Note: the PDK is modified. The flow below ran on IHP SG13G2 with a modified .lib file, in which the cells' delays, pin capacitances and power were randomly rescaled. The results are therefore not those of the original IHP SG13G2. The other PDK files (.lef, .gds, wire RC) are unchanged.

### src/rtl/quad_encoder_scheduler.sv
// Round-robin quadrature decoder shared across NUM_CH encoder channels,
// with a host read/clear port that lands in the target channel's scan slot.
module quad_encoder_scheduler #(
    parameter int NUM_CH      = 4,
    parameter int COUNT_W     = 16,
    parameter int SYNC_STAGES = 2
) (
    input  logic                      clk,
    input  logic                      reset,
    input  logic [NUM_CH-1:0]         A,
    input  logic [NUM_CH-1:0]         B,
    input  logic                      enable,
    input  logic                      rd_req,
    input  logic [$clog2(NUM_CH)-1:0] rd_ch,
    input  logic                      rd_clear,
    output logic                      rd_ack,
    output logic [COUNT_W-1:0]        rd_data,
    output logic                      rd_err,
    output logic [NUM_CH-1:0]         err_flags,
    output logic                      sweep_done
);
    localparam int CH_W = $clog2(NUM_CH);

    typedef enum logic [1:0] {IDLE, WAIT, RESP} state_t;

    logic [NUM_CH-1:0]      a_sync [SYNC_STAGES];
    logic [NUM_CH-1:0]      b_sync [SYNC_STAGES];
    logic [SYNC_STAGES-1:0] sync_full;
    logic [1:0]             prev   [NUM_CH];
    logic [COUNT_W-1:0]     count  [NUM_CH];
    logic [NUM_CH-1:0]      err;
    logic [NUM_CH-1:0]      primed;
    logic [CH_W-1:0]        ptr;
    logic [CH_W-1:0]        ch_q;
    logic                   clr_q;
    state_t                 state, state_n;
    logic [1:0]             cur_ph, dph;
    logic [COUNT_W-1:0]     step_cnt, acc_data, cap_data;
    logic                   step_err, acc_err, cap_err;
    logic                   decode, bad_ch, access;

    always_ff @(posedge clk or posedge reset) begin
        if (reset) begin
            for (int unsigned s = 0; s < SYNC_STAGES; s++) begin
                a_sync[s] <= '0;
                b_sync[s] <= '0;
            end
            sync_full <= '0;
        end else begin
            a_sync[0] <= A;
            b_sync[0] <= B;
            for (int unsigned s = 1; s < SYNC_STAGES; s++) begin
                a_sync[s] <= a_sync[s-1];
                b_sync[s] <= b_sync[s-1];
            end
            sync_full <= {sync_full[SYNC_STAGES-2:0], 1'b1};
        end
    end

    // Slots are skipped until the synchronizer holds real pin values, so the
    // reset zeros are never primed as a phase and mistaken for a step later.
    always_comb begin
        cur_ph = {b_sync[SYNC_STAGES-1][ptr],
                  a_sync[SYNC_STAGES-1][ptr] ^ b_sync[SYNC_STAGES-1][ptr]};
        dph      = cur_ph - prev[ptr];
        decode   = enable && sync_full[SYNC_STAGES-1];
        step_cnt = count[ptr];
        step_err = err[ptr];
        if (decode && primed[ptr]) begin
            case (dph)
                2'd1:    step_cnt = count[ptr] + 1'b1;
                2'd3:    step_cnt = count[ptr] - 1'b1;
                2'd2:    step_err = 1'b1;
                default: ;
            endcase
        end

        bad_ch   = (int'(ch_q) >= NUM_CH);
        access   = (state == WAIT) && (bad_ch || !enable || (ptr == ch_q));
        acc_data = count[ch_q];
        acc_err  = err[ch_q];
        if (bad_ch) begin
            acc_data = '0;
            acc_err  = 1'b1;
        end else if (enable) begin
            acc_data = step_cnt;
            acc_err  = step_err;
        end

        state_n = state;
        case (state)
            IDLE:    if (rd_req) state_n = WAIT;
            WAIT:    if (access) state_n = RESP;
            RESP:    state_n = IDLE;
            default: state_n = IDLE;
        endcase
    end

    always_ff @(posedge clk or posedge reset) begin
        if (reset) begin
            for (int unsigned c = 0; c < NUM_CH; c++) begin
                count[c] <= '0;
                prev[c]  <= '0;
            end
            err        <= '0;
            primed     <= '0;
            ptr        <= '0;
            sweep_done <= 1'b0;
        end else begin
            sweep_done <= 1'b0;
            if (enable) begin
                ptr        <= (ptr == CH_W'(NUM_CH - 1)) ? '0 : ptr + 1'b1;
                sweep_done <= (ptr == CH_W'(NUM_CH - 1));
                if (decode) begin
                    prev[ptr]   <= cur_ph;
                    primed[ptr] <= 1'b1;
                    count[ptr]  <= step_cnt;
                    err[ptr]    <= step_err;
                end
            end
            // Clear after capture: a step in the access slot is reported, then dropped.
            if (access && clr_q && !bad_ch) begin
                count[ch_q] <= '0;
                err[ch_q]   <= 1'b0;
            end
        end
    end

    always_ff @(posedge clk or posedge reset) begin
        if (reset) begin
            state    <= IDLE;
            ch_q     <= '0;
            clr_q    <= 1'b0;
            cap_data <= '0;
            cap_err  <= 1'b0;
            rd_ack   <= 1'b0;
            rd_data  <= '0;
            rd_err   <= 1'b0;
        end else begin
            state  <= state_n;
            rd_ack <= 1'b0;
            if (state == IDLE && rd_req) begin
                ch_q  <= rd_ch;
                clr_q <= rd_clear;
            end
            if (access) begin
                cap_data <= acc_data;
                cap_err  <= acc_err;
            end
            if (state == RESP) begin
                rd_ack  <= 1'b1;
                rd_data <= cap_data;
                rd_err  <= cap_err;
            end
        end
    end

    assign err_flags = err;

endmodule

### config.mk
export PLATFORM = ihp-sg13g2
export DESIGN_NAME = quad_encoder_scheduler
export DESIGN_NICKNAME = d
export VERILOG_FILES = /design/src/rtl/quad_encoder_scheduler.sv
export SDC_FILE = /design/constraint.sdc
export NUM_CORES = 1
export LEC_CHECK = 0
export BUFFER_PORTS_ARGS = -buffer_cell sg13g2_buf_2
export CAP_MARGIN = 0
export CORE_MARGIN = 20
export CORE_UTILIZATION = 59
export DETAILED_ROUTE_END_ITERATION = 7
export GPL_ROUTABILITY_DRIVEN = 0
export LIB_FILES = /design/modified/sg13g2_stdcell_typ_1p20V_25C.lib
export PLACE_DENSITY = 0.78
export SKIP_LAST_GASP = 1
export SLEW_MARGIN = 25
export SYNTH_ARGS = -nofsm -noshare
export SYNTH_HDL_FRONTEND = slang
export SYNTH_SLANG_ARGS = --single-unit
### constraint.sdc
create_clock -name clk -period 1.97 [get_ports clk]
set_input_delay 0.197 -clock clk [delete_from_list [all_inputs] [get_ports clk]]
set_output_delay 0.197 -clock clk [all_outputs]
set_load 0.02 [all_outputs]
### ihp-sg13g2_excerpts/config.mk
# From ihp-sg13g2/config.mk (excerpt)
# A value set with ?= is a default, which the design's own settings replace.
export DONT_USE_CELLS += \
sg13g2_lgcp_1 \
sg13g2_sighold \
sg13g2_slgcp_1 \
sg13g2_dfrbp_2
export IO_PLACER_V ?= Metal2
export IO_PLACER_H ?= Metal3
export CORE_MARGIN ?= 17.5
export PLACE_DENSITY ?= 0.65
export MIN_ROUTING_LAYER    ?= Metal2
export MAX_ROUTING_LAYER    ?= Metal5
### ihp-sg13g2_excerpts/tech.lef
# From ihp-sg13g2/lef/sg13g2_tech.lef (excerpt)
LAYER Metal2
  TYPE ROUTING ;
  DIRECTION VERTICAL ;
  PITCH 0.48 ;
  WIDTH 0.20 ;
END Metal2
LAYER Metal3
  TYPE ROUTING ;
  DIRECTION HORIZONTAL ;
  PITCH 0.42 ;
  WIDTH 0.20 ;
END Metal3
LAYER Metal4
  TYPE ROUTING ;
  DIRECTION VERTICAL ;
  PITCH 0.48 ;
  WIDTH 0.20 ;
END Metal4
LAYER Metal5
  TYPE ROUTING ;
  DIRECTION HORIZONTAL ;
  PITCH 0.42 ;
  WIDTH 0.20 ;
END Metal5
# From ihp-sg13g2/lef/sg13g2_stdcell.lef (excerpt)
SITE CoreSite
  CLASS CORE ;
  SIZE 0.48 BY 3.78 ;
END CoreSite
### ihp-sg13g2_excerpts/setRC.tcl
# From ihp-sg13g2/setRC.tcl (excerpt)
# Resistance in kohm and capacitance in pF, per um of wire. Final timing uses extracted values instead.
set_layer_rc -layer Metal2 -resistance 2.53519E-03 -capacitance 1.69121E-04
set_layer_rc -layer Metal3 -resistance 1.54329E-03 -capacitance 1.82832E-04
set_layer_rc -layer Metal4 -resistance 6.31424E-04 -capacitance 1.66454E-04
set_layer_rc -layer Metal5 -resistance 6.84051E-04 -capacitance 8.57431E-05
set_wire_rc -signal -resistance 2.07259E-03 -capacitance 1.73072E-04
set_wire_rc -clock -resistance 2.48603E-03 -capacitance 1.44812E-04
### ihp-sg13g2_excerpts/modified/cells.lib
/* modified .lib: these are not the original PDK's values */
/* An excerpt, not the whole library; the values are the modified ones that the flow read. Cells:
   for some kinds of gate, the type with the most instances after synthesis of run 1. Some cells of
   the worst setup path after synthesis of run 1 are included. Some of that path's arcs have their
   delay table, with only the index points near the path's slews and loads. Where several tables fit
   an arc's edges, the slowest sets its delay; tables that set no delay on this path are left out.
   Further tables are examples, with their first few index points only. Everything else is left out.
   */
/* /design/modified/sg13g2_stdcell_typ_1p20V_25C.lib (modified) */
library (sg13g2_stdcell_typ_1p20V_25C) {
  delay_model : table_lookup;
  capacitive_load_unit (1,pf);
  leakage_power_unit : "1pW";
  time_unit : "1ns";
  voltage_unit : "1V";
  nom_voltage : 1.2;
  power_lut_template (POWER_7x7ds1) {
    variable_1 : input_transition_time;
    variable_2 : total_output_net_capacitance;
  }
  lu_table_template (TIMING_DELAY_7x7ds1) {
    variable_1 : input_net_transition;
    variable_2 : total_output_net_capacitance;
  }
  power_lut_template (passive_POWER_7x1ds1) {
    variable_1 : input_transition_time;
  }
  cell (sg13g2_a21oi_1) {
    area : 9.072;
    cell_leakage_power : 161.413;
    pin (Y) {
      direction : "output";
      function : "!((A1*A2)+B1)";
    }
    pin (A1) {
      direction : "input";
      capacitance : 0.00343587;
    }
    pin (A2) {
      direction : "input";
      capacitance : 0.00347642;
    }
    pin (B1) {
      direction : "input";
      capacitance : 0.00328125;
    }
  }
  cell (sg13g2_a21oi_2) {
    area : 14.5152;
    pin (Y) {
      direction : "output";
      function : "!((A1*A2)+B1)";
      timing () {
        related_pin : "A1";
        timing_sense : negative_unate;
        timing_type : combinational;
        cell_rise (TIMING_DELAY_7x7ds1) {
          index_1 ("0.0186, 0.0966, 0.174");
          index_2 ("0.001, 0.0468");
          values ( \
            "0.0311631, 0.13032", \
            "0.0491275, 0.153952", \
            "0.0585749, 0.173755" \
          );
        }
      }
    }
    pin (A1) {
      direction : "input";
      capacitance : 0.00662687;
    }
    pin (A2) {
      direction : "input";
      capacitance : 0.00693152;
    }
    pin (B1) {
      direction : "input";
      capacitance : 0.00642973;
    }
  }
  cell (sg13g2_and2_1) {
    area : 9.072;
    cell_leakage_power : 105.96;
    pin (X) {
      direction : "output";
      function : "(A*B)";
      timing () {
        related_pin : "A";
        timing_sense : positive_unate;
        timing_type : combinational;
        cell_rise (TIMING_DELAY_7x7ds1) {
          index_1 ("0.0186, 0.0966");
          index_2 ("0.001, 0.0234");
          values ( \
            "0.0397785, 0.0810492", \
            "0.0590923, 0.100947" \
          );
        }
      }
    }
    pin (A) {
      direction : "input";
      capacitance : 0.00315277;
    }
    pin (B) {
      direction : "input";
      capacitance : 0.00314479;
    }
  }
  cell (sg13g2_buf_1) {
    area : 7.2576;
    cell_leakage_power : 101.492;
    pin (X) {
      direction : "output";
      function : "A";
    }
    pin (A) {
      direction : "input";
      capacitance : 0.00226339;
    }
  }
  cell (sg13g2_buf_16) {
    area : 45.36;
    pin (X) {
      direction : "output";
      function : "A";
      timing () {
        related_pin : "A";
        timing_sense : positive_unate;
        timing_type : combinational;
        cell_fall (TIMING_DELAY_7x7ds1) {
          index_1 ("0.0186, 0.0966");
          index_2 ("0.001, 0.3744, 0.624");
          values ( \
            "0.052392, 0.107535, 0.137209", \
            "0.0831303, 0.139347, 0.168948" \
          );
        }
      }
    }
    pin (A) {
      direction : "input";
      capacitance : 0.0170499;
    }
  }
  cell (sg13g2_dfrbpq_1) {
    area : 48.9888;
    cell_leakage_power : 352.256;
    pin (Q) {
      direction : "output";
      function : "IQ";
      timing () {
        related_pin : "CLK";
        timing_sense : non_unate;
        timing_type : rising_edge;
        cell_rise (TIMING_DELAY_7x7ds1) {
          index_1 ("0.0186, 0.0966");
          index_2 ("0.001, 0.0234");
          values ( \
            "0.134428, 0.190538", \
            "0.166739, 0.223344" \
          );
        }
      }
    }
    pin (CLK) {
      direction : "input";
      capacitance : 0.00246502;
      internal_power () {
        rise_power (passive_POWER_7x1ds1) {
          index_1 ("0.0186, 0.0966");
          values ( \
            "0.0165702, 0.0159907" \
          );
        }
      }
    }
    pin (D) {
      direction : "input";
      capacitance : 0.00126346;
    }
    pin (RESET_B) {
      direction : "input";
      capacitance : 0.00452713;
    }
    ff (IQ,IQN) {
      clear : "RESET_B'";
      clocked_on : "CLK";
      next_state : "D";
    }
  }
  cell (sg13g2_inv_1) {
    area : 5.4432;
    cell_leakage_power : 53.5527;
    pin (Y) {
      direction : "output";
      function : "!(A)";
      timing () {
        related_pin : "A";
        timing_sense : negative_unate;
        timing_type : combinational;
        cell_rise (TIMING_DELAY_7x7ds1) {
          index_1 ("0.0186, 0.0966, 0.174");
          index_2 ("0.001, 0.0234");
          values ( \
            "0.0123388, 0.0509381", \
            "0.0239, 0.0764274", \
            "0.0296756, 0.096618" \
          );
        }
      }
    }
    pin (A) {
      direction : "input";
      capacitance : 0.00301082;
    }
  }
  cell (sg13g2_mux2_1) {
    area : 18.144;
    cell_leakage_power : 354.728;
    pin (X) {
      direction : "output";
      function : "(!S*A0)+(S*A1)";
      timing () {
        related_pin : "S";
        timing_sense : negative_unate;
        timing_type : combinational;
        when : "(A0 * !A1)";
        cell_fall (TIMING_DELAY_7x7ds1) {
          index_1 ("0.0186, 0.0966");
          index_2 ("0.001, 0.0234");
          values ( \
            "0.126132, 0.186262", \
            "0.156513, 0.216577" \
          );
        }
      }
      internal_power () {
        related_pin : "S";
        rise_power (POWER_7x7ds1) {
          index_1 ("0.0186, 0.0966");
          index_2 ("0.001, 0.0234");
          values ( \
            "0.0116183, 0.0121054", \
            "0.0115014, 0.0119638" \
          );
        }
      }
    }
    pin (A0) {
      direction : "input";
      capacitance : 0.00241908;
    }
    pin (A1) {
      direction : "input";
      capacitance : 0.00250961;
    }
    pin (S) {
      direction : "input";
      capacitance : 0.00439377;
    }
  }
  cell (sg13g2_nand2_1) {
    area : 7.2576;
    cell_leakage_power : 64.9965;
    pin (Y) {
      direction : "output";
      function : "!(A*B)";
      timing () {
        related_pin : "B";
        timing_sense : negative_unate;
        timing_type : combinational;
        cell_fall (TIMING_DELAY_7x7ds1) {
          index_1 ("0.0186, 0.0966, 0.174");
          index_2 ("0.001, 0.0234");
          values ( \
            "0.0213871, 0.0781867", \
            "0.0364136, 0.100687", \
            "0.0451224, 0.119779" \
          );
        }
      }
    }
    pin (A) {
      direction : "input";
      capacitance : 0.00245304;
    }
    pin (B) {
      direction : "input";
      capacitance : 0.0025314;
    }
  }
  cell (sg13g2_nor2_1) {
    area : 7.2576;
    cell_leakage_power : 106.142;
    pin (Y) {
      direction : "output";
      function : "!(A+B)";
      timing () {
        related_pin : "A";
        timing_sense : negative_unate;
        timing_type : combinational;
        cell_rise (TIMING_DELAY_7x7ds1) {
          index_1 ("0.0186, 0.0966, 0.174");
          index_2 ("0.001, 0.0234, 0.039");
          values ( \
            "0.0268467, 0.110667, 0.168125", \
            "0.0419908, 0.130586, 0.188237", \
            "0.0502195, 0.147965, 0.206353" \
          );
        }
      }
    }
    pin (A) {
      direction : "input";
      capacitance : 0.00343597;
    }
    pin (B) {
      direction : "input";
      capacitance : 0.00329854;
    }
  }
  cell (sg13g2_o21ai_1) {
    area : 9.072;
    cell_leakage_power : 168.431;
    pin (Y) {
      direction : "output";
      function : "!((A1+A2)*B1)";
      timing () {
        related_pin : "A1";
        timing_sense : negative_unate;
        timing_type : combinational;
        cell_rise (TIMING_DELAY_7x7ds1) {
          index_1 ("0.0186, 0.0966");
          index_2 ("0.001, 0.0234, 0.039");
          values ( \
            "0.0407733, 0.136412, 0.2019", \
            "0.0581625, 0.15618, 0.22184" \
          );
        }
      }
      internal_power () {
        related_pin : "B1";
        rise_power (POWER_7x7ds1) {
          index_1 ("0.0186, 0.0966, 0.174");
          index_2 ("0.001, 0.0234");
          values ( \
            "0.00238207, 0.00310443", \
            "0.00216635, 0.00277245", \
            "0.00237491, 0.00256898" \
          );
        }
      }
    }
    pin (A1) {
      direction : "input";
      capacitance : 0.0034727;
    }
    pin (A2) {
      direction : "input";
      capacitance : 0.00344082;
    }
    pin (B1) {
      direction : "input";
      capacitance : 0.00330592;
    }
  }
  cell (sg13g2_or2_1) {
    area : 9.072;
    cell_leakage_power : 157.406;
    pin (X) {
      direction : "output";
      function : "(A+B)";
    }
    pin (A) {
      direction : "input";
      capacitance : 0.00306125;
    }
    pin (B) {
      direction : "input";
      capacitance : 0.00284843;
    }
  }
  cell (sg13g2_or4_1) {
    area : 14.5152;
    pin (X) {
      direction : "output";
      function : "(A+B+C+D)";
      timing () {
        related_pin : "A";
        timing_sense : positive_unate;
        timing_type : combinational;
        cell_fall (TIMING_DELAY_7x7ds1) {
          index_1 ("0.0186, 0.0966");
          index_2 ("0.001, 0.0234");
          values ( \
            "0.130427, 0.191304", \
            "0.148757, 0.209619" \
          );
        }
      }
    }
    pin (A) {
      direction : "input";
      capacitance : 0.00320893;
    }
    pin (B) {
      direction : "input";
      capacitance : 0.00309647;
    }
    pin (C) {
      direction : "input";
      capacitance : 0.00305584;
    }
    pin (D) {
      direction : "input";
      capacitance : 0.00295404;
    }
  }
  cell (sg13g2_tiehi) {
    area : 7.2576;
    cell_leakage_power : 57.4854;
    pin (L_HI) {
      direction : "output";
      function : "1";
    }
  }
  cell (sg13g2_xor2_1) {
    area : 14.5152;
    cell_leakage_power : 147.854;
    pin (X) {
      direction : "output";
      function : "(A^B)";
      timing () {
        related_pin : "A";
        timing_sense : non_unate;
        timing_type : combinational;
        cell_rise (TIMING_DELAY_7x7ds1) {
          index_1 ("0.0186, 0.0966");
          index_2 ("0.001, 0.0234, 0.039");
          values ( \
            "0.0540281, 0.175414, 0.25855", \
            "0.0803524, 0.205866, 0.289273" \
          );
        }
      }
    }
    pin (A) {
      direction : "input";
      capacitance : 0.00626234;
    }
    pin (B) {
      direction : "input";
      capacitance : 0.00559781;
    }
  }
}
(results with the modified .lib)
# == After elaboration in Yosys (flattened, before gate mapping) ==
# Index checks and enable logic that the tools add are counted.
# totals
ff_bits,141
in_bits,15
output_inout_bits,23
wordCells,118
# op_classes
n_addsub,4
order_cmp,8
eq_ne,9
mux,50
bitwise_logic,8
reduce_logical,14
# ops
operator,n
$mux 64,3
$mux 16,8
$and 64x64->64,1
$bmux 16 s2,2
$bwmux 64,1
$demux 16 s2,2
$not 64->64,1
$pmux 16 s2,1
$add 16x1->16 const B,1
$sub 16x1->16 const B,1
$mux 1,12
$mux 2,6
$mux 4,3
$bmux 1 s2,5
$logic_and 1x1->1,9
$bwmux 8,1
$eq 2x2->1 const B,4
$ge 3x3->1 const B,2
$lt 2x3->1 const B,2
$lt 3x1->1 const B,2
$not 2->3,2
$and 4x4->4,1
$bmux 2 s2,1
$bwmux 4,1
other kinds (16),21

# == Longest topological paths before layout ==
# Gate-level depths: netlist of run 1.
# logic_depth
ltp_word,13
depth_mapped,12
depth_no_buf,8

# == Worst setup path after synthesis of run 1 ==
# OpenSTA, ideal clock, no wires.
# synth_timing
path_kind,reg-to-reg
startpoint,register ptr[1]
endpoint,register count[62] in the netlist's numbering
setup_time_ns,0.100
arrival_ns,1.236
required_time_ns,1.870
path_slack_ns,0.634
path_stages_with_launch,12
path_buffers,4
synth_period_minus_slack_ns,1.336
cell_sequence,dfrbpq_1 -> buf_8 -> mux4_1 -> buf_8 -> xor2_1 -> mux2_1 -> buf_8 -> buf_16 -> or4_1 -> a21oi_2 -> nand2_1 -> mux2_1
# synth_between
elab_chain_cells,13
elab_cells_between_ends,36
cone_classes,add/sub (3); order compare (2); eq/ne (3); mux (20); bitwise (3); reduce/logical (5)
# synth_rtl
item,line_no,text
start: declaration,33,logic [CH_W-1:0] ptr;
start signal: assignment,112,ptr <= (ptr == CH_W'(NUM_CH - 1)) ? '0 : ptr + 1'b1;
"parallel branches: the longest is 12 deep, another holds $sub 16x1->16",-,
$mux 64 *,122,if (access && clr_q && !bad_ch) begin
end signal: indexed assignment,117,count[ptr] <= step_cnt;
end: declaration,30,logic [COUNT_W-1:0] count [NUM_CH];
# Every way passes the cells marked *. The select of a mux whose other input is x is not followed.
# A chain may end at the register's enable or synchronous reset.

# == Worst setup path after layout of run 1 ==
# layout_timing
startpoint,register ptr[0]
endpoint,register cap_data[10]
# layout_between
elab_chain_cells,9
elab_cells_between_ends,26
cone_classes,add/sub (3); eq/ne (3); mux (15); bitwise (2); reduce/logical (3)
# layout_rtl
item,line_no,text
"parallel branches: the longest is 9 deep, another holds $sub 16x1->16",-,
end signal: assignment,147,cap_data <= acc_data;
end: declaration,38,"logic [COUNT_W-1:0] step_cnt, acc_data, cap_data;"
# Several ways; the timed one is not identified. The select of a mux whose other input is x is not followed.

# == Use of the excerpt's cells after synthesis of run 1 ==
# synth_cell_usage
cell_type,n,total_area_um2
dfrbpq_1,141,6907.4
o21ai_1,57,517.1
a21oi_1,50,453.6
nor2_1,49,355.6
mux2_1,44,798.3
nand2_1,40,290.3
buf_1,34,246.8
xor2_1,33,479.0
inv_1,18,98.0
and2_1,15,136.1
or2_1,13,117.9
or4_1,5,72.6
buf_16,3,136.1
a21oi_2,3,43.5
tiehi,1,7.3
types not in the excerpt (22),186,3253.0
all cells,692,13912.6

# == Cell delays on the worst setup path before layout of run 1 ==
# OpenSTA, ideal clock, no wires.
# synth_path_start
path_kind,reg-to-reg
launch_clock_arrival_ns,0.0000
# synth_arcs
cell_type,pins,edge_in_out,input_transition_ns,fanout,load_cap_pF,arc_delay_ns
dfrbpq_1,CLK->Q,rise->rise,0.0000,1,0.0087,0.1460
buf_8,A->X,rise->rise,0.0402,3,0.0344,0.0660
mux4_1,S0->X,rise->fall,0.0261,1,0.0084,0.2052
buf_8,A->X,fall->fall,0.0501,8,0.0272,0.0725
xor2_1,A->X,fall->rise,0.0222,2,0.0089,0.0980
mux2_1,S->X,rise->fall,0.0930,1,0.0084,0.1750
buf_8,A->X,fall->fall,0.0459,8,0.0433,0.0756
buf_16,A->X,fall->fall,0.0269,10,0.0387,0.0613
or4_1,A->X,fall->fall,0.0195,1,0.0067,0.1461
a21oi_2,A1->Y,fall->rise,0.0377,2,0.0053,0.0449
nand2_1,B->Y,rise->fall,0.0362,1,0.0044,0.0335
mux2_1,S->X,fall->rise,0.0336,1,0.0012,0.1117
# synth_capture
arrival_ns,1.2357
required_time_ns,1.8697
path_slack_ns,0.6340

(results with the modified .lib)
==> results of run 1 <==
[kinds of logic after synthesis]
| kind of cell | Yosys count | share of synthesized area (%) |
|---|---|---|
| AND/OR/NAND/NOR | 223 | 14.62 |
| other | 1 | 0.05217 |
| flip-flops | 141 | 49.65 |
| multiplexers | 84 | 16.56 |
| XOR/XNOR | 43 | 4.486 |
| AO/OA/AOI/OAI | 122 | 8.319 |
| buffers and inverters | 78 | 6.312 |
[timing repair]
action                                  CTS  global route
endpoints found under the setup margin    0             3
setup buffers                             0             3
hold buffers                             10             0
endpoints found under the hold margin    10             0
[through the flow]
stage | hold WS, ns | power [mW] | area [um^2] | utilization (%)
finish | 0.06134 | 16.15 | 15990 | 70.84
global placement | 0.1582 | 12.66 | 14180 | 62.82
global route | 0.04599 | 16.70 | 15990 | 70.84
detailed placement | 0.1574 | 12.82 | 14180 | 62.82
floorplan | 0.1568 | 12.13 | 13910 | -
CTS | 0.04080 | 16.07 | 15970 | 70.73
[layout by cell type, fill, tap and decap left out, types with 16 or more instances in the layout]
master / n
buf_2: 51
o21ai_1: 57
buf_1: 97
xor2_1: 33
nand2_1: 40
inv_1: 18
nand3_1: 30
buf_8: 34
nor2_1: 49
buf_16: 16
nor3_1: 19
a21oi_1: 50
mux4_1: 39
dfrbpq_1: 141
mux2_1: 44
[power by group through the flow]
stage / registers, mW / logic (mW) / clock network (mW)
2_1_floorplan: 8.00 / 4.13 / 0
3_3_place_gp: 8.04 / 4.62 / 0
3_5_place_dp: 8.06 / 4.76 / 0
4_1_cts: 8.04 / 4.82 / 3.22
5_1_grt: 8.11 / 5.22 / 3.37
6_report: 8.04 / 4.90 / 3.21
[how the worst min path moves through the flow]
stage	start	end	slack (ns)
after floorplan	a_sync[4]	a_sync[0]	0.16
after global placement	sync_full[0]	sync_full[1]	0.16
after detailed placement	b_sync[4]	b_sync[0]	0.16
after CTS	rd_req	state[0]	0.04
after global routing	rd_req	state[0]	0.05
final	rd_req	state[0]	0.06
[flip-flops by register name, summed over array words and instances (netlist names), 2 cells and up]
name       flops
count         64
cap_data      16
rd_data       16
a_sync         8
b_sync         8
prev           8
err_flags      4
primed         4
ch_q           2
ptr            2
state          2
sync_full      2
[worst max-delay path, cell delays in order (launching register included)]
cell and delay, ns:
dfrbpq_1 0.26, buf_1 0.20, buf_1 0.23, mux4_1 0.18, or4_1 0.16, or2_1 0.12, buf_1 0.11, nor4_1 0.12
o21ai_1 0.06, xor2_1 0.22, a22oi_1 0.09
[final cells by class]
| type | instances | area [um^2] | share of cell area, % |
|---|---|---|---|
| tie | 1 | 7.258 | 0.04539 |
| timing repair buffer | 146 | 1236 | 7.727 |
| inverter | 18 | 97.98 | 0.6127 |
| clock buffer | 62 | 1622 | 10.14 |
| multi-input combinational | 472 | 6120 | 38.27 |
| sequential | 141 | 6907 | 43.20 |
[per-layer routing]
layer | vias to the layer above | GRT usage (%)
Metal5 | - | 0
Metal4 | 4 | 0.3957
Metal3 | 291 | 15.40
Metal2 | 2812 | 25.18
Metal1 | 2908 | -
==> impl_metrics.csv, run 1 <==
group,metric,value,unit
run_status,status,"finished with violations",
run_status,violations,"fanout limit",
route,drc_errors,0,
synth,syn_area,13910,um^2
critical_path,worstSetupStartpoint,"ptr[0]",
global_routing,grt_pass1_wl,42710,um
floorplanning,boundaryPins,38,
finish,diodes,0,
power,static-leakage-power,533.1,nW
route,viasPerCell,7.161,
power,swShare,23.79,%
timing,drv_fanout,1,
job,maxCapViolations,0,
global_routing,grtUsageTotal,9.968,%
critical_path,crit_path_end,"cap_data[10]",
route,highest_layer,"Metal5",
synth,synthesis.nets,707,
critical_path,timing.rr.start,"ptr[0]",
timing,max_slew_margin,86.24,%
route,drt_iter0_drc,425,
critical_path,r2r.worst_path.cells,10,
clocking,cts_resized,0,
placement,preCtsSetupSlack,0.1307,ns
floorplanning,n_tap_cell,0,
power,intPower,12.31,mW
synth,ys_types,37,
critical_path,crit_required,2.16,ns
timing,final_hold_viol_count,0,
power,p_seq_share,49.8,%
min_path,hold_path_depth,3,
floorplanning,placementRows,39,
timing,fmax,536.5,MHz
critical_path,regToRegSetupSlack,0.11,ns
synth,syn_inst,692,
timing,setup-tns-final,0,ns
timing,rsz0062_at_grt,"no",
route,vias,6015,
clocking,root_buffer,"buf_8",
critical_path,startpoint_type,"flip-flop",
synth,syn_area_per_cell,20.11,um^2
finish,fillers,909,
critical_path,cp.arrival,2.05,ns
critical_path,crit_type,"flip-flop to flip-flop",
synth,synth_area_leaders,"dfrbpq_1, mux4_1, mux2_1",
global_routing,grt_max_degree,17,
timing,setup_violations,0,
synth,synth_ff_type,"dfrbpq_1",
clocking,htree_levels,5,
floorplanning,die_width,193.6,um
clocking,cts_buffers,49,
placement,port-buffer-count,37,
floorplanning,die_area,37470,um^2
critical_path,crit_fanout,8,
power,cellPowerDensity,1010,nW/um^2
finish,area_growth,14.93,%
route,wl_metal4,1690,um
finish,stdcell_count,840,
clocking,clkSlewWorstSetupHoldPaths,0.02,ns
synth,yosysSeqAreaShare,49.65,%
clocking,cts_tree,"built",
synth,synth_top_area_share,49.65,%
clocking,clk_latency,0.30,ns
power,clock_power_share,19.9,%
critical_path,r2r_end,"cap_data[10]",
timing,worst_slew_pin_slew,0.3450,ns
timing,period_minus_slack,1.864,ns
route,metal2Wirelength,13720,um
global_routing,antenna_found_initial,0,
finish,layout-drive-gt1-share,13.33,%
synth,synth-seq-cells,141,
synth,synth_area_leader_cell,"dfrbpq_1",
timing,finClkSkew,0.008788,ns
synth,ys_top_cells_by_count,"dfrbpq_1, o21ai_1, a21oi_1, nor2_1, mux2_1",
clocking,numClockSinks,141,
finish,finalNetCount,844,
critical_path,end_kind,"flip-flop",
route,wirelength,27330,um
floorplanning,core-area,22570,um^2
global_routing,first_global_vias,6078,
power,vdd_drop_max,16100,uV
route,antenna_left,0,
route,metal3_wirelength,11890,um
route,avgRoutedWirePerCell,32.54,um
floorplanning,die_height,193.6,um
synth,ys_warn_count,1,
floorplanning,initial_core_util,61.63,%
placement,dp_cells,765,
power,combinationalPowerShare,30.3,%
global_routing,grt-ovfl-total,0,
clocking,clockBufferDepth,3,
min_path,hp-class,"input port to flip-flop",
timing,post-route-period-util,94.61,%
route,first_pass_iters,5,
placement,hpwl,19940,um
synth,synth.most_common_cell,"dfrbpq_1",
timing,drv_slew,0,
timing,worst_slack,0.1062,ns
power,p_sw,3.843,mW
(Power assumes the default switching activity.)
==> run 2, diff against run 1 <==
- MAX_ROUTING_LAYER: unset -> Metal4
(results with the modified .lib)
==> run 2 against run 1 <==
- the flow still finishes with violations (fanout limit)
- first-iteration DRC count is 8.5% lower
- hold slack hardly changed
- combinational power hardly changed
- clock power hardly changed
- power hardly changed
- die area stayed put
- utilization stayed put
- sequential share of layout area stayed put
- maximum frequency is 0.49% lower
- largest power group unchanged
==> impl_metrics.csv, run 2 (synthesized netlist as in run 1, its figures left out) <==
group,metric,value,unit
placement,preCtsSetupSlack,0.1307,ns
global_routing,grt_util_metal3,15.39,%
route,viasPerCell,7.154,
finish,fillers,909,
min_path,hold_path_depth,3,
global_routing,grt-busiest-layer,"Metal2",
critical_path,r2r.worst_path.cells,10,
floorplanning,boundaryPins,38,
placement,port-buffer-count,37,
finish,final_common_cell,"dfrbpq_1",
global_routing,first_global_vias,6097,
power,static-leakage-power,533.1,nW
timing,setup_violations,0,
run_status,violations,"fanout limit",
critical_path,path_depth,10,
critical_path,crit_family,"buffers and inverters",
global_routing,grtUsageTotal,13.83,%
timing,fmax,533.9,MHz
route,drt_iter0_drc,389,
global_routing,grt_pass1_wl,42850,um
clocking,numClockSinks,141,
critical_path,slowest_delay,0.26,ns
placement,place_area,14180,um^2
critical_path,path_buf_inv,3,
power,cellPowerDensity,1011,nW/um^2
clocking,root_buffer,"buf_8",
finish,regMostFlops,"count",
clocking,cts_tree,"built",
timing,max_slew_margin,86.23,%
critical_path,slowest_stage,"dfrbpq_1",
global_routing,use_metal2,25.28,%
finish,stdcell_area,15990,um^2
finish,area_growth,14.93,%
critical_path,crit_fanout,8,
clocking,cts_buffers,49,
timing,post-route-period-util,95.07,%
timing,period_minus_slack,1.873,ns
min_path,hp-class,"input port to flip-flop",
route,antenna_left,0,
route,drc_errors,0,
critical_path,cp.arrival,2.06,ns
critical_path,crit_required,2.15,ns
timing,worst_slew_pin_slew,0.3453,ns
clocking,htree_levels,5,
finish,diodes,0,
route,wirelength,27320,um
critical_path,cpMostUsedCell,"buf_1",
power,p_total,16.16,mW
floorplanning,die_area,37470,um^2
finish,largest_reg_flops,64,
finish,layout-drive-gt1-share,13.33,%
run_status,status,"finished with violations",
timing,finClkSkew,0.01021,ns
timing,final_hold_viol_count,0,
finish,reg_top3,"count x64, cap_data x16, rd_data x16",
route,first_pass_iters,5,
timing,setup-tns-final,0,ns
critical_path,end_kind,"flip-flop",
job,maxCapViolations,0,
global_routing,grt-ovfl-total,0,
global_routing,grt_max_degree,17,
critical_path,worstPathCellList,"buf_1 > buf_1 > mux4_1 > or4_1 > or2_1 > buf_1 > nor4_1 > o21ai_1 > xor2_1 > a21oi_1",
critical_path,regToRegSetupSlack,0.1,ns
floorplanning,placementRows,39,
floorplanning,core-area,22570,um^2
placement,hpwl,19940,um
critical_path,startpoint_type,"flip-flop",
finish,finalNetCount,844,
clocking,clockBufferDepth,3,
critical_path,crit_type,"flip-flop to flip-flop",
timing,drv_fanout,1,
route,vias,6009,
finish,layout_common_cells,"dfrbpq_1, buf_1, o21ai_1, buf_2, a21oi_1",
floorplanning,die_width,193.6,um
route,avgRoutedWirePerCell,32.52,um
clocking,clk_latency,0.30,ns
timing,fin_hold_ws,0.06169,ns
timing,rsz0062_at_grt,"no",
power,vdd_drop_max,16240,uV
global_routing,antenna_found_initial,0,
clocking,clkSlewWorstSetupHoldPaths,0.02,ns
floorplanning,die_height,193.6,um
floorplanning,initial_core_util,61.63,%
floorplanning,n_tap_cell,0,
global_routing,grtUsagemetal4,0.3717,%
timing,worst_slack,0.09708,ns
timing,drv_slew,0,
[run 2: cell counts in the layout (fill, tap and decap cells not counted)]
No cell type changed its count.
[run 2: path summary, 6_finish.rpt]
check,start,end
worst min-delay path,rd_req,state[0]
max in group asynchronous,reset,cap_err
worst max-delay path,ptr[0],count[43]
worst min register to register,b_sync[7],b_sync[3]
min in group asynchronous,reset,count[61]
worst max register to register,ptr[0],count[43]
[run 2: power breakdown]
group	switching, mW	internal, mW
clock network	1.03	2.17
registers	0.419	7.62
logic	2.40	2.52
total	3.85	12.3
[run 2: cell type report]
| cell class | count | area (um^2) | share of cell area (%) |
|---|---|---|---|
| flip-flops and latches | 141 | 6907 | 43.20 |
| multi-input cells | 472 | 6120 | 38.27 |
| clock buffers | 62 | 1622 | 10.14 |
| repair buffers | 146 | 1236 | 7.727 |
| inverters | 18 | 97.98 | 0.6127 |
| tie cells | 1 | 7.258 | 0.04539 |
[run 2: metrics by stage]
stage / cells / util (%)
2_1_floorplan: 692 / -
3_3_place_gp: 765 / 62.82
3_5_place_dp: 765 / 62.82
4_1_cts: 837 / 70.73
5_1_grt: 840 / 70.84
6_report: 840 / 70.84
[run 2: layer usage]
| layer | up-vias | wire length (um) | share of wire [%] |
|---|---|---|---|
| Metal1 | 2909 | - | - |
| Metal2 | 2833 | 13760 | 50 |
| Metal3 | 267 | 12010 | 44 |
| Metal4 | 0 | 1556 | 5.7 |
| Metal5 | - | 0 | 0 |
[run 2: timing repair]
action | CTS | global route
endpoints found under the hold margin | 10 | 0
gates resized for setup | 0 | 0
endpoints found under the setup margin | 0 | 2
hold buffers | 10 | 0
setup buffers | 0 | 3
[run 2: worst min-delay path: cells and delay by family]
kind,cells,cell delay [ns]
AND/OR/NAND/NOR,1,0.02
AO/OA/AOI/OAI,1,0.06
buffers and inverters,1,0.05
==> run 3, diff against run 2 <==
- CTS_BUF_LIST: unset -> sg13g2_buf_8
(results with the modified .lib)
==> run 3 against run 2 <==
- the flow still finishes with violations (fanout limit)
- worst setup slack better by 0.0020 ns
- sequential share of layout area is 1.5 points higher
- maximum frequency is 0.11% higher
- count of clock-buffer cells in the layout is 13 lower
- clock skew is 0.0038 ns lower
- critical endpoint unchanged
==> impl_metrics.csv, run 3 (synthesized netlist as in run 1, its figures left out) <==
group,metric,value,unit
floorplanning,placementRows,39,
route,avgRoutedWirePerCell,32.11,um
run_status,violations,"fanout limit",
route,wl_metal4,1256,um
floorplanning,initial_core_util,61.63,%
route,first_pass_iters,5,
global_routing,grt_pass1_wl,42300,um
finish,fillers,983,
finish,diodes,0,
floorplanning,n_tap_cell,0,
clocking,cts_tree,"built",
timing,finClkSkew,0.006449,ns
global_routing,grtUsageTotal,13.51,%
floorplanning,boundaryPins,38,
finish,reg_top3,"count x64, cap_data x16, rd_data x16",
finish,regMostFlops,"count",
clocking,root_buffer,"buf_8",
finish,multiInputGateArea,6120,um^2
clocking,htree_levels,5,
route,metal3_wirelength,11830,um
timing,setup_violations,0,
critical_path,slowest_delay,0.26,ns
finish,stdcell_area,15440,um^2
route,metal2Wirelength,13600,um
power,static-leakage-power,546.1,nW
timing,post-route-period-util,94.97,%
finish,area_growth,10.97,%
power,vdd_drop_max,17630,uV
critical_path,startpoint_type,"flip-flop",
timing,rsz0062_at_grt,"no",
global_routing,antenna_found_initial,0,
finish,final_common_cell,"dfrbpq_1",
route,wirelength,26690,um
finish,seq_area,6907,um^2
floorplanning,die_width,193.6,um
route,vias,5910,
run_status,status,"finished with violations",
critical_path,crit_type,"flip-flop to flip-flop",
critical_path,slowest_stage,"dfrbpq_1",
critical_path,crit_path_end,"count[43]",
global_routing,grt-ovfl-total,0,
timing,worst_slew_pin_slew,0.3251,ns
finish,layout_common_cells,"dfrbpq_1, buf_1, o21ai_1, a21oi_1, buf_8",
clocking,cts_buffers,49,
critical_path,cp.arrival,2.00,ns
clocking,clkSlewWorstSetupHoldPaths,0.02,ns
critical_path,crit_required,2.10,ns
global_routing,grt_max_degree,17,
floorplanning,die_height,193.6,um
placement,port-buffer-count,37,
floorplanning,core-area,22570,um^2
timing,max_slew_margin,87.04,%
power,cellPowerDensity,1000,nW/um^2
timing,setup-tns-final,0,ns
critical_path,crit_fanout,8,
timing,drv_fanout,1,
route,highest_layer,"Metal4",
critical_path,end_kind,"flip-flop",
floorplanning,die_area,37470,um^2
timing,drv_slew,0,
finish,utilization,68.39,%
power,p_total,15.44,mW
finish,largest_reg_flops,64,
route,drt_iter0_drc,424,
finish,layout-drive-gt1-share,11.91,%
min_path,hp-class,"input port to flip-flop",
job,maxCapViolations,0,
clocking,cts_resized,0,
placement,hpwl,19940,um
timing,final_hold_viol_count,0,
critical_path,cpMostUsedCell,"buf_1",
clocking,clk_latency,0.24,ns
route,viasPerCell,7.112,
finish,finalNetCount,835,
critical_path,regToRegSetupSlack,0.1,ns
critical_path,worstPathCellList,"buf_1 > buf_1 > mux4_1 > or4_1 > or2_1 > buf_1 > nor4_1 > o21ai_1 > xor2_1 > a21oi_1",
timing,period_minus_slack,1.871,ns
route,antenna_left,0,
route,drc_errors,0,
global_routing,first_global_vias,6004,
critical_path,r2r_end,"count[43]",
clocking,numClockSinks,141,
critical_path,timing.rr.start,"ptr[0]",
critical_path,r2r.worst_path.cells,10,
critical_path,worstSetupStartpoint,"ptr[0]",
placement,place_area,14180,um^2
clocking,clockBufferDepth,3,
timing,fmax,534.5,MHz
## run 3: changes by cell type in the layout (fill, tap and decap cells not counted)
cell and delta:
inv_1 +13, buf_16 -16, dlygate4sd3_1 -10, buf_1 +1, buf_8 +16, buf_2 -13
## run 3: layout make-up
type	instances	share of cell area, %
Clock buffer	49	7.486
Clock inverter	13	0.4583
Inverter	18	0.6346
Timing Repair Buffer	137	6.993
Multi-Input combinational cell	472	39.64
Sequential cell	141	44.74
Tie cell	1	0.04701
## run 3: worst min-delay path by stage
| stage | from | depth (start not counted) | slack, ns | endpoint |
|---|---|---|---|---|
| 3_5_place_dp | b_sync[4] | 0 | 0.16 | b_sync[0] |
| 3_3_place_gp | sync_full[0] | 0 | 0.16 | sync_full[1] |
| 2_1_floorplan | a_sync[4] | 0 | 0.16 | a_sync[0] |
| 6_report | B[1] | 1 | 0.03 | b_sync[5] |
| 5_1_grt | B[1] | 1 | 0.01 | b_sync[5] |
| 4_1_cts | B[1] | 1 | 0.02 | b_sync[5] |
## run 3: what timing repair did
| action | 4_1_cts | 5_1_grt |
|---|---|---|
| setup buffers | 0 | 4 |
| hold buffers | 0 | 0 |
| endpoints found under the setup margin | 0 | 8 |
## run 3: power by group
part	total (mW)	internal, mW	switching [mW]
Sequential	8.04	7.62	0.418
Combinational	4.88	2.51	2.37
Clock	2.52	1.59	0.929
Total	15.4	11.7	3.72
## run 3: through the flow
stage,hold slack (ns),setup WS [ns],instances
after floorplan,0.1568,0.3227,692
after global placement,0.1582,0.2032,765
after detailed placement,0.1574,0.1307,765
after CTS,0.01660,0.08347,827
after global routing,0.01032,0.007513,831
final,0.02887,0.09910,831
## run 3: layer usage
metal   vias up  global-route usage (%)
Metal4        0                  0.2758
Metal3      231                   15.37
Metal5        -                       -
Metal1     2879                       -
Metal2     2800                   24.36
## run 3: worst max-delay path, delay by kind of cell (launching register included)
family	cells	cell delay (ns)
DFF	1	0.26
xor gates and xnor gates	1	0.22
buffers and inverters	3	0.53
and+or+nand+nor	3	0.41
AOI/OAI and AO/OA	2	0.16
muxes	1	0.18
